$ cat config.mk
export PLATFORM = ihp-sg13g2
export DESIGN_NAME = hbwif_sim_transceiver
export DESIGN_NICKNAME = d
export VERILOG_FILES = /design/src/rtl/hbwif_sim_pkg.sv /design/src/rtl/hbwif_sim_word_timer.sv /design/src/rtl/hbwif_sim_transceiver.sv
export SDC_FILE = /design/constraint.sdc
export NUM_CORES = 1
export LEC_CHECK = 0
export BUFFER_PORTS_ARGS = -buffer_cell sg13g2_buf_2
export CAP_MARGIN = 25
export CORE_AREA = 20 20 102 105
export DETAILED_ROUTE_END_ITERATION = 10
export DIE_AREA = 0 0 122 125
export GPL_ROUTABILITY_DRIVEN = 0
export PLACE_DENSITY = 0.84
export SETUP_SLACK_MARGIN = 0.1
export SLEW_MARGIN = 0
export SYNTH_ARGS = -nofsm -noshare
export SYNTH_HDL_FRONTEND = slang
export SYNTH_HIERARCHICAL = 1
export SYNTH_SLANG_ARGS = --single-unit
$ cat constraint.sdc
create_clock -name clock -period 3.2 [get_ports clock]
set_input_delay 0.16 -clock clock [delete_from_list [all_inputs] [get_ports clock]]
set_output_delay 0.16 -clock clock [all_outputs]
set_load 0.01 [all_outputs]
$ cat src/rtl/hbwif_sim_pkg.sv
// Shared types and constants for the HBWIF behavioural transceiver model.
package hbwif_sim_pkg;

  typedef enum logic {
    STARTUP = 1'b0,
    RUN     = 1'b1
  } state_e;

  localparam int DEF_DATA_WIDTH    = 10;
  localparam int DEF_SWING_WIDTH   = 4;
  localparam int DEF_ERR_CNT_WIDTH = 8;
  localparam int DEF_STARTUP_WORDS = 4;

  function automatic int cnt_width(input int data_width);
    return $clog2(data_width);
  endfunction

endpackage

$ cat src/rtl/hbwif_sim_word_timer.sv
// Word timing for the transceiver model: bit counter with bitslip hold,
// slow clock, word strobe and startup word count.
module hbwif_sim_word_timer
  import hbwif_sim_pkg::*;
#(
  parameter int DATA_WIDTH    = DEF_DATA_WIDTH,
  parameter int STARTUP_WORDS = DEF_STARTUP_WORDS
) (
  input  logic clock,
  input  logic reset,
  input  logic i_run,
  input  logic i_bitslip,
  output logic o_boundary,
  output logic o_startup_done,
  output logic o_slow_clk,
  output logic o_word_strobe
);

  localparam int CW   = cnt_width(DATA_WIDTH);
  localparam int SW_W = (STARTUP_WORDS > 1) ? $clog2(STARTUP_WORDS) : 1;
  localparam logic [CW-1:0]   LAST    = CW'(DATA_WIDTH - 1);
  localparam logic [CW-1:0]   HALF    = CW'(DATA_WIDTH / 2);
  localparam logic [SW_W-1:0] SU_LAST = SW_W'(STARTUP_WORDS - 1);

  logic [CW-1:0]   r_cnt;
  logic [SW_W-1:0] r_su_cnt;
  logic            r_slip_pending;
  logic            r_slow;
  logic            r_strobe;
  logic            w_hold;

  // A slip freezes the counter for one cycle; the pending flag limits it to one per word.
  assign w_hold         = i_bitslip && i_run && !r_slip_pending;
  assign o_boundary     = (r_cnt == LAST) && !w_hold;
  assign o_startup_done = o_boundary && !i_run && (r_su_cnt == SU_LAST);
  assign o_slow_clk     = r_slow;
  assign o_word_strobe  = r_strobe;

  always_ff @(posedge clock) begin
    if (reset) begin
      r_cnt          <= '0;
      r_su_cnt       <= '0;
      r_slip_pending <= 1'b0;
      r_slow         <= 1'b0;
      r_strobe       <= 1'b0;
    end else begin
      if (!w_hold) begin
        r_cnt <= o_boundary ? '0 : r_cnt + 1'b1;
      end
      if (w_hold) begin
        r_slip_pending <= 1'b1;
      end else if (o_boundary) begin
        r_slip_pending <= 1'b0;
      end
      r_slow   <= (r_cnt < HALF);
      r_strobe <= o_boundary;
      if (o_boundary && !i_run) begin
        r_su_cnt <= r_su_cnt + 1'b1;
      end
    end
  end

endmodule

$ cat src/rtl/hbwif_sim_transceiver.sv
// Behavioural serdes model on the bit clock: LSB-first serializer, bit-slip
// deserializer, electrical idle and diff-error count. Optional HBWIF_SIM_LOOPBACK_EN.
module hbwif_sim_transceiver
  import hbwif_sim_pkg::*;
#(
  parameter int DATA_WIDTH    = DEF_DATA_WIDTH,
  parameter int SWING_WIDTH   = DEF_SWING_WIDTH,
  parameter int ERR_CNT_WIDTH = DEF_ERR_CNT_WIDTH,
  parameter int STARTUP_WORDS = DEF_STARTUP_WORDS
) (
  input  logic                     clock,
  input  logic                     reset,
  input  logic                     rx_p,
  input  logic                     rx_n,
  output logic                     tx_p,
  output logic                     tx_n,
  input  logic [DATA_WIDTH-1:0]    data_tx,
  output logic [DATA_WIDTH-1:0]    data_rx,
  output logic                     slowClk,
  output logic                     word_strobe,
  output logic                     ready,
  input  logic                     bitslip,
  input  logic [SWING_WIDTH-1:0]   extraInputs_txSwing,
  input  logic                     extraInputs_cdrMode,
`ifdef HBWIF_SIM_LOOPBACK_EN
  input  logic                     loopback,
`endif
  output logic [ERR_CNT_WIDTH-1:0] diff_err_cnt
);

  state_e                   r_state;
  state_e                   w_state_next;
  logic [DATA_WIDTH-1:0]    r_tx_sh;
  logic                     r_tx_en;
  logic [DATA_WIDTH-1:0]    r_rx_sh;
  logic [DATA_WIDTH-1:0]    r_data_rx;
  logic [ERR_CNT_WIDTH-1:0] r_err;
  logic                     w_run;
  logic                     w_boundary;
  logic                     w_startup_done;
  logic                     w_rx_bit;
  logic                     w_diff_err;
  logic [DATA_WIDTH-1:0]    w_rx_next;

  hbwif_sim_word_timer #(
    .DATA_WIDTH   (DATA_WIDTH),
    .STARTUP_WORDS(STARTUP_WORDS)
  ) u_timer (
    .clock         (clock),
    .reset         (reset),
    .i_run         (w_run),
    .i_bitslip     (bitslip),
    .o_boundary    (w_boundary),
    .o_startup_done(w_startup_done),
    .o_slow_clk    (slowClk),
    .o_word_strobe (word_strobe)
  );

  always_ff @(posedge clock) begin
    if (reset) r_state <= STARTUP;
    else       r_state <= w_state_next;
  end

  always_comb begin
    w_state_next = r_state;
    case (r_state)
      STARTUP: if (w_startup_done) w_state_next = RUN;
      RUN:     w_state_next = RUN;
      default: w_state_next = STARTUP;
    endcase
  end

  assign w_run = (r_state == RUN);
  assign ready = w_run;

  // Loopback taps the ungated serial bit, so the round trip is independent of swing.
`ifdef HBWIF_SIM_LOOPBACK_EN
  assign w_rx_bit   = loopback ? r_tx_sh[0] : rx_p;
  assign w_diff_err = extraInputs_cdrMode && !loopback && (rx_p == rx_n);
`else
  assign w_rx_bit   = rx_p;
  assign w_diff_err = extraInputs_cdrMode && (rx_p == rx_n);
`endif

  assign w_rx_next    = {w_rx_bit, r_rx_sh[DATA_WIDTH-1:1]};
  assign tx_p         = r_tx_sh[0] & r_tx_en;
  assign tx_n         = ~r_tx_sh[0] & r_tx_en;
  assign data_rx      = r_data_rx;
  assign diff_err_cnt = r_err;

  always_ff @(posedge clock) begin
    if (reset) begin
      r_tx_sh   <= '0;
      r_tx_en   <= 1'b0;
      r_rx_sh   <= '0;
      r_data_rx <= '0;
      r_err     <= '0;
    end else begin
      if (w_boundary) r_tx_sh <= w_run ? data_tx : '0;
      else            r_tx_sh <= r_tx_sh >> 1;
      r_tx_en <= |extraInputs_txSwing;
      r_rx_sh <= w_rx_next;
      if (w_boundary && w_run) r_data_rx <= w_rx_next;
      if (w_diff_err && !(&r_err)) r_err <= r_err + 1'b1;
    end
  end

endmodule

==> flow_summary.json, run 1 <==
{
  "outcome": "finished, final reports clean",
  "criticalPathCategory": "flop to flop",
  "numCtsBuffers": 9,
  "cp_data_required_time_ns": 3.29,
  "tap-cell-count": 0,
  "worstPathCellList": "nand2_1, or2_1, nor2b_1, and2_1, buf_1, buf_1, nand2_1, a21oi_1",
  "grt_first_pass_wirelength_um": 9280,
  "final_core_util": 0.706,
  "hold_path.startpoint": "data_tx[9]",
  "avgSynthCellArea_um2": 18.7,
  "power_per_cell_area_nw_per_um2": 236,
  "diodes": 0,
  "fp.dieH_um": 125,
  "initial_core_util": 0.573,
  "layout_worst_path_cycle_share": 0.456,
  "fp.coreArea_um2": 6480,
  "htreeDepth": 3,
  "grt_usage": 0.0545,
  "postCtsSetupRepairBufs": 0,
  "port_buffers": 42,
  "drv_fanout": 0,
  "design.die.area_um2": 15300,
  "drive_gt1_frac": 0.174,
  "area_delta_synth_final_pct": 23.1,
  "worstPathArrival_ns": 1.55,
  "cts_tree": "built",
  "layout.cells.non_filler": 299,
  "hpwl_um": 4710,
  "synthDistinctLibCells": 27,
  "drv_cap": 0,
  "fmax_ghz": 0.685,
  "grt_pass1_vias": 1610,
  "critPathSlowestCell": "dfrbpq_1",
  "netlist_area_um2": 3710,
  "clk_pin_slew_ns": 0.04,
  "drtAntennaViolNets": 0,
  "dr.pass1.iters": 4,
  "cts_buffer_depth": 2,
  "grt_overflow": 0,
  "startpoint": "u_timer/r_cnt[0]$_SDFFE_PP0N_",
  "tightest_slew_ns": 0.259,
  "routed_wl_um": 5800,
  "root_buffer": "buf_4",
  "cpPeakStageDelay_ns": 0.24,
  "p_leak_nw": 139,
  "cts.sinks": 48,
  "grt_max_degree": 9,
  "die_x_um": 122,
  "path_buf_inv": 2,
  "placedCellCount": 290,
  "nets": 321,
  "power.internal_mw": 0.937,
  "vias": 1547,
  "fin_ws_ns": 1.74,
  "ctsHoldBuffers": 0,
  "initialDrtViolationCount": 72,
  "setup_violations": 0,
  "rr_startpoint": "u_timer/r_cnt[0]$_SDFFE_PP0N_",
  "antenna_found_initial": 0,
  "preCtsSetupSlack_ns": 1.75,
  "ys_seq_area_frac": 0.633,
  "vias_per_cell": 5.17,
  "reg2reg_slack_ns": 1.74,
  "clk_latency_ns": 0.22,
  "remaining_drc_errors": 0,
  "maxSlewHeadroom": 0.897,
  "fin_skew_ns": 0.00337,
  "ys_seq_elements": 48,
  "netSwitchingFraction": 0.131,
  "tns_ns": 0,
  "yosys_warnings": 4,
  "rsz0062_at_grt": "false",
  "hold_path_class": "input pin to flop",
  "vdd_drop_max_uv": 1200,
  "pwr-share-seq": 0.762,
  "combinationalPowerShare": 0.034,
  "finalMaxSlewViolations": 0,
  "critPathTopFamily": "simple AND/OR/NAND/NOR gates",
  "finalHoldViolations": 0,
  "clockPowerShare": 0.203,
  "wl_per_cell_um": 19.4,
  "cp_max_fo": 8,
  "io_pins": 43,
  "endpoint_kind": "flop",
  "cp-start-kind": "flop",
  "min_period_ns": 1.46,
  "num_rows": 21,
  "cts_resized": 0,
  "synth_cells": 199,
  "p_switching_mw": 0.141
}
[worst reg2reg max path, delay by kind of cell (launching register included)]
kind	cells	stage delay, ns
compound gates	1	0.07
buf+inv	2	0.38
flops	1	0.24
simple gates	5	0.64
[layer usage]
layer   global-route usage  vias up  wire length (µm)
Metal1                   -      861                 -
Metal2               0.132      658              3020
Metal3              0.0898       28              2660
Metal4                   0        0               114
Metal5                   0        -                 0
[cell usage in the layout (no fill, tap or decap)]
master,count
a21oi_1,19
a221oi_1,1
a22oi_1,9
and2_1,5
and2_2,1
and3_1,2
and4_1,4
buf_1,11
buf_2,42
buf_4,9
dfrbpq_1,48
inv_1,6
mux2_1,2
nand2_1,28
nand2b_1,3
nand3_1,2
nand3b_1,2
nand4_1,2
nor2_1,19
nor2b_1,16
nor3_1,8
nor4_1,2
o21ai_1,4
or2_1,2
tiehi,48
xnor2_1,3
xor2_1,1
[logic make-up (layout without fill, tap and decap cells)]
| group | Yosys count | count (layout) | synth area share |
|---|---|---|---|
| muxes | 2 | 2 | 0.00977 |
| AOI/OAI and AO/OA | 33 | 33 | 0.0864 |
| buffers and inverters | 14 | 68 | 0.0274 |
| other | 2 | 48 | 0.00391 |
| DFF | 48 | 48 | 0.633 |
| and+or+nand+nor | 96 | 96 | 0.224 |
| xor gates and xnor gates | 4 | 4 | 0.0156 |
[sequential cells by signal (all words and copies together) (netlist names), 2 cells and up]
| signal | flops |
|---|---|
| r_tx_sh | 10 |
| r_rx_sh | 9 |
| diff_err_cnt | 8 |
| u_timer/r_su_cnt | 2 |
| data_rx | 10 |
| u_timer/r_cnt | 4 |
[per-stage QoR]
| step | hold WS (ns) | power (mW) | cell area, µm² |
|---|---|---|---|
| after detailed placement | 0.269 | 0.869 | 4440 |
| final | 0.0899 | 1.08 | 4570 |
| after CTS | 0.0796 | 1.09 | 4570 |
| after global routing | 0.0680 | 1.11 | 4570 |
| after global placement | 0.266 | 0.868 | 4440 |
| after floorplan | 0.247 | 0.853 | 4050 |
[Yosys cell counts]
| master | count | area (µm²) |
|---|---|---|
| xnor2_1 | 3 | 43.5 |
| a221oi_1 | 1 | 14.5 |
| and2_2 | 1 | 10.9 |
| a22oi_1 | 9 | 97.6 |
| tiehi | 2 | 14.5 |
| nand3b_1 | 2 | 25.4 |
| nand4_1 | 2 | 21.8 |
| and3_1 | 2 | 25.4 |
| and2_1 | 5 | 45.4 |
| nand3_1 | 2 | 18.1 |
| inv_1 | 6 | 32.7 |
| nor4_1 | 2 | 21.8 |
| dfrbpq_1 | 48 | 2350 |
| and4_1 | 4 | 58.1 |
| nand2_1 | 28 | 203 |
| o21ai_1 | 4 | 36.3 |
| buf_1 | 5 | 36.3 |
| a21oi_1 | 19 | 172 |
| buf_2 | 2 | 18.1 |
| nor2b_1 | 16 | 145 |
| nor2_1 | 19 | 138 |
| buf_4 | 1 | 14.5 |
| nor3_1 | 8 | 72.6 |
| xor2_1 | 1 | 14.5 |
| or2_1 | 2 | 18.1 |
| mux2_1 | 2 | 36.3 |
| nand2b_1 | 3 | 27.2 |
[final cells by class]
class / instances / area [µm²]
flip-flops and latches: 48 / 2350
fillers: 306 / 1910
multi-input cells: 135 / 1250
repair buffers: 53 / 461
tie cells: 48 / 348
clock buffers: 9 / 131
inverters: 6 / 32.7
[power by group through the flow]
stage | combinational [mW] | clock (mW) | sequential, mW
global route | 0.0420 | 0.251 | 0.821
floorplan | 0.0214 | 0 | 0.832
finish | 0.0371 | 0.219 | 0.822
detailed placement | 0.0365 | 0 | 0.832
CTS | 0.0365 | 0.228 | 0.822
global placement | 0.0363 | 0 | 0.832
[worst paths after layout]
check | to | depth (start not counted)
worst min register to register | r_rx_sh[8]$_SDFF_PP0_ | 1
worst min-delay path | r_tx_sh[9]$_SDFF_PP0_ | 3
worst max register to register | data_rx[9]$_SDFFE_PP0P_ | 8
worst max-delay path | data_rx[9]$_SDFFE_PP0P_ | 8
No activity file was read; power rests on OpenSTA's default activity.
==> inputs of run 2 (changes only) <==
--- a/config.mk
+++ b/config.mk
@@ -7,11 +7,11 @@
 export LEC_CHECK = 0
 export BUFFER_PORTS_ARGS = -buffer_cell sg13g2_buf_2
 export CAP_MARGIN = 25
-export CORE_AREA = 20 20 102 105
+export CORE_AREA = 20 20 109 112
 export DETAILED_ROUTE_END_ITERATION = 10
-export DIE_AREA = 0 0 122 125
+export DIE_AREA = 0 0 129 132
 export GPL_ROUTABILITY_DRIVEN = 0
-export PLACE_DENSITY = 0.84
+export PLACE_DENSITY = 0.76
 export SETUP_SLACK_MARGIN = 0.1
 export SLEW_MARGIN = 0
 export SYNTH_ARGS = -nofsm -noshare
==> constraint.sdc (replaced) <==
create_clock -name clock -period 1.3 [get_ports clock]
set_input_delay 0.065 -clock clock [delete_from_list [all_inputs] [get_ports clock]]
set_output_delay 0.065 -clock clock [all_outputs]
set_load 0.01 [all_outputs]
==> run 2 against run 1 <==
Against the previous run: die area increased by 12%; worst setup slack worse by 1.5 ns; critical path type unchanged; wire length up 1.5%; flip-flop and latch count unchanged; cell area up 2.8%; fmax grew 32%; count of clock-buffer cells in the layout did not move; worst hold slack worse by 0.074 ns; via count is the same; first-iteration DRC count grew 6.9%; cell count grew 3.7%.
==> flow_summary.json, run 2 (synthesis gave the netlist of run 1 again) <==
{
  "outcome": "finished, final reports clean",
  "drv_cap": 0,
  "worstPathArrival_ns": 1.22,
  "power_per_cell_area_nw_per_um2": 568,
  "hpwl_um": 4740,
  "wl_per_cell_um": 19.0,
  "layout_common_cells": "tiehi (48), dfrbpq_1 (47), buf_2 (44), nand2_1 (27)",
  "cts.sinks": 48,
  "clk_pin_slew_ns": 0.04,
  "cts_tree": "built",
  "htreeDepth": 3,
  "final_common_cell": "tiehi",
  "io_pins": 43,
  "drtAntennaViolNets": 0,
  "fp.coreArea_um2": 7720,
  "finalMaxSlewViolations": 0,
  "num_rows": 23,
  "hold-path-endpoint": "r_tx_sh[9]$_SDFF_PP0_",
  "layout_worst_path_cycle_share": 0.850,
  "area_delta_synth_final_pct": 26.5,
  "final_core_util": 0.608,
  "drive_gt1_frac": 0.194,
  "fmax_ghz": 0.905,
  "grt_first_pass_wirelength_um": 9010,
  "nets": 332,
  "initialDrtViolationCount": 77,
  "finalInstanceArea_um2": 4700,
  "wl_metal4_um": 39,
  "hold_path.startpoint": "reset",
  "rr_startpoint": "u_timer/r_cnt[2]$_SDFFE_PP0N_",
  "top_layer": "Metal4",
  "rsz0062_at_grt": "false",
  "min_period_ns": 1.10,
  "cts_buffer_depth": 2,
  "p_switching_mw": 0.355,
  "die_x_um": 129,
  "design.die.area_um2": 17000,
  "power.internal_mw": 2.31,
  "cp_data_required_time_ns": 1.41,
  "clk_latency_ns": 0.23,
  "drv_fanout": 0,
  "grt_pass1_vias": 1555,
  "diodes": 0,
  "routed_wl_um": 5890,
  "reg2reg_slack_ns": 0.20,
  "initial_core_util": 0.481,
  "cp-start-kind": "flop",
  "r2r_end": "data_rx[7]$_SDFFE_PP0P_",
  "holdPathStages": 2,
  "finalHoldViolations": 0,
  "grt_overflow": 0,
  "port_buffers": 42,
  "criticalPathCategory": "flop to flop",
  "hold_path_class": "input pin to flop",
  "fin_skew_ns": 0.00377,
  "numCtsBuffers": 9,
  "place_area_um2": 4500,
  "tap-cell-count": 0,
  "setup_violations": 0,
  "r2r_cells": 8,
  "p_leak_nw": 207,
  "grt_max_degree": 9,
  "endpoint_kind": "flop",
  "tightest_slew_ns": 0.218,
  "tns_ns": 0,
  "clockPowerShare": 0.204,
  "remaining_drc_errors": 0,
  "pwr-share-seq": 0.758,
  "vdd_drop_max_uv": 5070,
  "fp.dieH_um": 132,
  "vias_per_cell": 4.99,
  "dr.pass1.iters": 4,
  "fin_total_pwr_mw": 2.67,
  "grt_usage": 0.0482,
  "root_buffer": "buf_4",
  "cp_max_fo": 7,
  "netSwitchingFraction": 0.133,
  "preCtsSetupSlack_ns": 0.0463,
  "fin_ws_ns": 0.196,
  "route.layer.metal2.wl_um": 3150,
  "maxSlewHeadroom": 0.913,
  "routed-wl-metal3_um": 2700,
  "antenna_found_initial": 0,
  "combinationalPowerShare": 0.038,
  "vias": 1547
}
## run 2: final cells by class
class / count / area [µm²]
fill: 421 / 3020
timing repair buffer: 64 / 577
multi-input combinational: 135 / 1260
tie: 48 / 348
clock buffer: 9 / 131
inverter: 6 / 32.7
sequential: 48 / 2350
## run 2: what timing repair did
item / 4_1_cts / 5_1_grt
resized for setup: 2 / 6
endpoints found under the setup margin: 13 / 18
setup buffers: 0 / 2
hold endpoints to repair: 1 / 1
hold buffers: 1 / 1
## run 2: how the worst max path moves through the flow
| stage | startpoint | endpoint | slack, ns | depth (start not counted) |
|---|---|---|---|---|
| global route | u_timer/r_cnt[2]$_SDFFE_PP0N_ | data_rx[7]$_SDFFE_PP0P_ | 0.11 | 8 |
| floorplan | u_timer/r_cnt[1]$_SDFFE_PP0N_ | data_rx[1]$_SDFFE_PP0P_ | 0.17 | 8 |
| detailed placement | u_timer/r_cnt[2]$_SDFFE_PP0N_ | data_rx[2]$_SDFFE_PP0P_ | 0.05 | 7 |
| global placement | u_timer/r_cnt[2]$_SDFFE_PP0N_ | data_rx[7]$_SDFFE_PP0P_ | 0.13 | 7 |
| CTS | u_timer/r_cnt[2]$_SDFFE_PP0N_ | r_tx_sh[5]$_SDFF_PP0_ | 0.14 | 7 |
| finish | u_timer/r_cnt[2]$_SDFFE_PP0N_ | data_rx[7]$_SDFFE_PP0P_ | 0.20 | 8 |
## run 2: layer usage
| metal | track usage | vias up |
|---|---|---|
| Metal5 | 0 | - |
| Metal1 | - | 885 |
| Metal4 | 0 | 0 |
| Metal3 | 0.0779 | 8 |
| Metal2 | 0.119 | 654 |
## run 2: through the flow
| stage | std cells | hold WS (ns) |
|---|---|---|
| 3_3_place_gp | 297 | 0.227 |
| 3_5_place_dp | 297 | 0.234 |
| 5_1_grt | 310 | 0.00831 |
| 6_report | 310 | 0.0163 |
| 2_1_floorplan | 245 | 0.152 |
| 4_1_cts | 307 | 0.00538 |
## run 2: critical path, cell delays in order (launching register included)
cell      delay [ns]
dfrbpq_2        0.21
or2_1           0.13
or2_1           0.14
nor2b_2         0.10
buf_1           0.10
nand2_2         0.09
buf_4           0.12
nand2_1         0.05
a21oi_1         0.06
## run 2: power by group through the flow
stage               Sequential (mW)  Clock (mW)  Combinational [mW]
floorplan                      2.05           0              0.0527
global placement               2.05           0              0.0949
detailed placement             2.05           0              0.0962
CTS                            2.02       0.568              0.0981
global route                   2.02       0.621               0.113
finish                         2.02       0.545               0.102
==> inputs of run 3 (changes only) <==
--- a/config.mk
+++ b/config.mk
@@ -5,11 +5,12 @@
 export SDC_FILE = /design/constraint.sdc
 export NUM_CORES = 1
 export LEC_CHECK = 0
+export ABC_AREA = 1
 export BUFFER_PORTS_ARGS = -buffer_cell sg13g2_buf_2
 export CAP_MARGIN = 25
-export CORE_AREA = 20 20 109 112
+export CORE_AREA = 20 20 110 113
 export DETAILED_ROUTE_END_ITERATION = 10
-export DIE_AREA = 0 0 129 132
+export DIE_AREA = 0 0 130 133
 export GPL_ROUTABILITY_DRIVEN = 0
 export PLACE_DENSITY = 0.76
 export SETUP_SLACK_MARGIN = 0.1
==> constraint.sdc (replaced) <==
create_clock -name clock -period 0.93 [get_ports clock]
set_input_delay 0.0465 -clock clock [delete_from_list [all_inputs] [get_ports clock]]
set_output_delay 0.0465 -clock clock [all_outputs]
set_load 0.01 [all_outputs]
==> run 3 against run 2 <==
Against the previous run: critical path type unchanged; first-iteration DRC count increased by 2.6%; the run now ends with negative setup slack unresolved; worst setup slack got worse by 0.28 ns; worst hold slack got worse by 0.0054 ns; sequential share of layout area decreased by 6.7 points.
==> flow_summary.json, run 3 <==
{
  "routed_wl_um": 7750,
  "root_buffer": "buf_4",
  "initialDrtViolationCount": 79,
  "vdd_drop_max_uv": 6140,
  "worstPathArrival_ns": 1.14,
  "remaining_drc_errors": 0,
  "tap-cell-count": 0,
  "fin_skew_ns": 0.00575,
  "route.layer.metal2.wl_um": 4790,
  "design.die.area_um2": 17300,
  "place_area_um2": 4800,
  "fmax_ghz": 0.982,
  "critPathSlowestCell": "dfrbpq_2",
  "antenna_found_initial": 0,
  "fin_total_pwr_mw": 3.94,
  "synth_area_leaders": "dfrbpq_1 (62%), a21oi_1 (5.3%), nor2_1 (4.8%)",
  "r2r_cells": 7,
  "cp-start-kind": "flop",
  "grt_overflow": 0,
  "num_rows": 23,
  "drv_fanout": 0,
  "synth_top_area_cell": "dfrbpq_1",
  "rsz0062_at_grt": "true",
  "maxSlewHeadroom": 0.933,
  "setup_violations": 23,
  "fp.dieH_um": 133,
  "vias_per_cell": 4.83,
  "tightest_slew_ns": 0.169,
  "fp.coreArea_um2": 7800,
  "final_common_cell": "buf_2",
  "holdPathStages": 3,
  "synth_cells": 219,
  "numCtsBuffers": 9,
  "grt_usage": 0.0610,
  "ys.flop_type": "dfrbpq_1",
  "vias": 1810,
  "power_per_cell_area_nw_per_um2": 722,
  "path_buf_inv": 0,
  "wl_metal4_um": 265,
  "final_core_util": 0.699,
  "finalInstanceArea_um2": 5450,
  "io_pins": 43,
  "endpoint_kind": "flop",
  "initial_core_util": 0.487,
  "htreeDepth": 3,
  "outcome": "finished with violations",
  "clk_latency_ns": 0.23,
  "cp_data_required_time_ns": 1.05,
  "die_x_um": 130,
  "port_buffers": 42,
  "ys_seq_elements": 48,
  "routed-wl-metal3_um": 2690,
  "cts_tree": "built",
  "wl_per_cell_um": 20.7,
  "tns_ns": -0.635,
  "synthDistinctLibCells": 26,
  "cpPeakStageDelay_ns": 0.19,
  "cts_buffer_depth": 2,
  "drtAntennaViolNets": 0,
  "criticalPathCategory": "flop to flop",
  "yosys-top-cells-count": "dfrbpq_1 (48), inv_1 (28), nor2_1 (25), a21oi_1 (22), nand2_1 (20)",
  "drive_gt1_frac": 0.312,
  "layout_common_cells": "buf_2 (50), tiehi (48), buf_1 (40), dfrbpq_1 (40), inv_1 (24)",
  "netlist_area_um2": 3800,
  "worstPathCellList": "nand3_1, nor3_2, nand3_1, nand2_2, nand2_2, nor2_1, nor2_2",
  "finalMaxSlewViolations": 0,
  "violations": "negative setup slack",
  "min_period_ns": 1.02,
  "yosys_warnings": 4,
  "clk_pin_slew_ns": 0.05,
  "hpwl_um": 5390,
  "fin_ws_ns": -0.0884,
  "cp_max_fo": 6,
  "critPathTopFamily": "simple AND/OR/NAND/NOR gates",
  "finalHoldViolations": 0,
  "drv_cap": 0,
  "diodes": 0,
  "avgSynthCellArea_um2": 17.3,
  "grt_first_pass_wirelength_um": 11700,
  "nets": 391,
  "ys_seq_area_frac": 0.619,
  "hold_path_class": "input pin to flop",
  "cts.sinks": 48,
  "grt_pass1_vias": 1851,
  "grt_max_degree": 9,
  "synth_top_area_frac": 0.619,
  "dr.pass1.iters": 4,
  "reg2reg_slack_ns": -0.09,
  "crit_cells": 7,
  "synth_most_common_cell": "dfrbpq_1",
  "p_leak_nw": 179,
  "area_delta_synth_final_pct": 43.6,
  "layout_worst_path_cycle_share": 1.10
}
-- run 3: cell types whose count changed after synthesis, sizes merged, moves of 5 or more --
cell and delta:
nor2b -11, o21ai +7, nand3 +13, nor2 +11, inv +23, and2 -5
nand2 -5
-- run 3: worst paths after layout --
check                                             startpoint                      endpoint
worst max-delay path            diff_err_cnt[2]$_SDFFE_PP0P_  diff_err_cnt[0]$_SDFFE_PP0P_
worst max register to register  diff_err_cnt[2]$_SDFFE_PP0P_  diff_err_cnt[0]$_SDFFE_PP0P_
worst min register to register         r_rx_sh[9]$_SDFF_PP0_         r_rx_sh[8]$_SDFF_PP0_
worst min-delay path                              data_tx[3]         r_tx_sh[3]$_SDFF_PP0_
-- run 3: where the power goes --
part | switching (mW) | internal (mW)
sequential | 0.00866 | 2.82
combinational | 0.130 | 0.0942
clock | 0.455 | 0.428
total | 0.593 | 3.34
-- run 3: area by class of cell --
cell class	count	area (µm²)
clock buffer	15	174
fill	394	2350
inverter	29	174
multi-input combinational	134	1340
sequential	48	2370
tie	48	348
timing repair buffer	101	1060
-- run 3: cells by family after synthesis --
group,synth area share
DFF,0.619
and+or+nand+nor,0.191
other,0.00382
xor gates and xnor gates,0.0229
AOI/OAI and AO/OA,0.108
buffers and inverters,0.0549
-- run 3: stage by stage --
| stage | hold WS [ns] | cells | worst slack, ns |
|---|---|---|---|
| floorplan | 0.0992 | 265 | -0.0750 |
| global placement | 0.214 | 329 | -0.0262 |
| detailed placement | 0.211 | 329 | -0.0849 |
| CTS | 0.000660 | 361 | -0.0883 |
| global route | 0.0000527 | 375 | -0.170 |
| finish | 0.0109 | 375 | -0.0884 |
-- run 3: what timing repair did --
item | in CTS | in global routing
pin swaps | 6 | 6
hold buffers | 5 | 3
endpoints found under the hold margin | 6 | 3
endpoints found under the setup margin | 33 | 36
setup buffers | 12 | 11
resized for setup | 9 | 25
-- run 3: worst register-to-register path: stages, from the launching register on --
cell and delay, ns:
dfrbpq_2 0.19, nand3_1 0.12, nor3_2 0.14, nand3_1 0.13
nand2_2 0.10, nand2_2 0.06, nor2_1 0.10, nor2_2 0.06
-- run 3: routing by layer --
layer / part of all wire / vias to the layer above / GRT usage
Metal3: 0.35 / 31 / 0.0786
Metal4: 0.034 / 0 / 0.00138
Metal2: 0.62 / 765 / 0.179
Metal1: - / 1014 / -
Metal5: 0 / - / 0
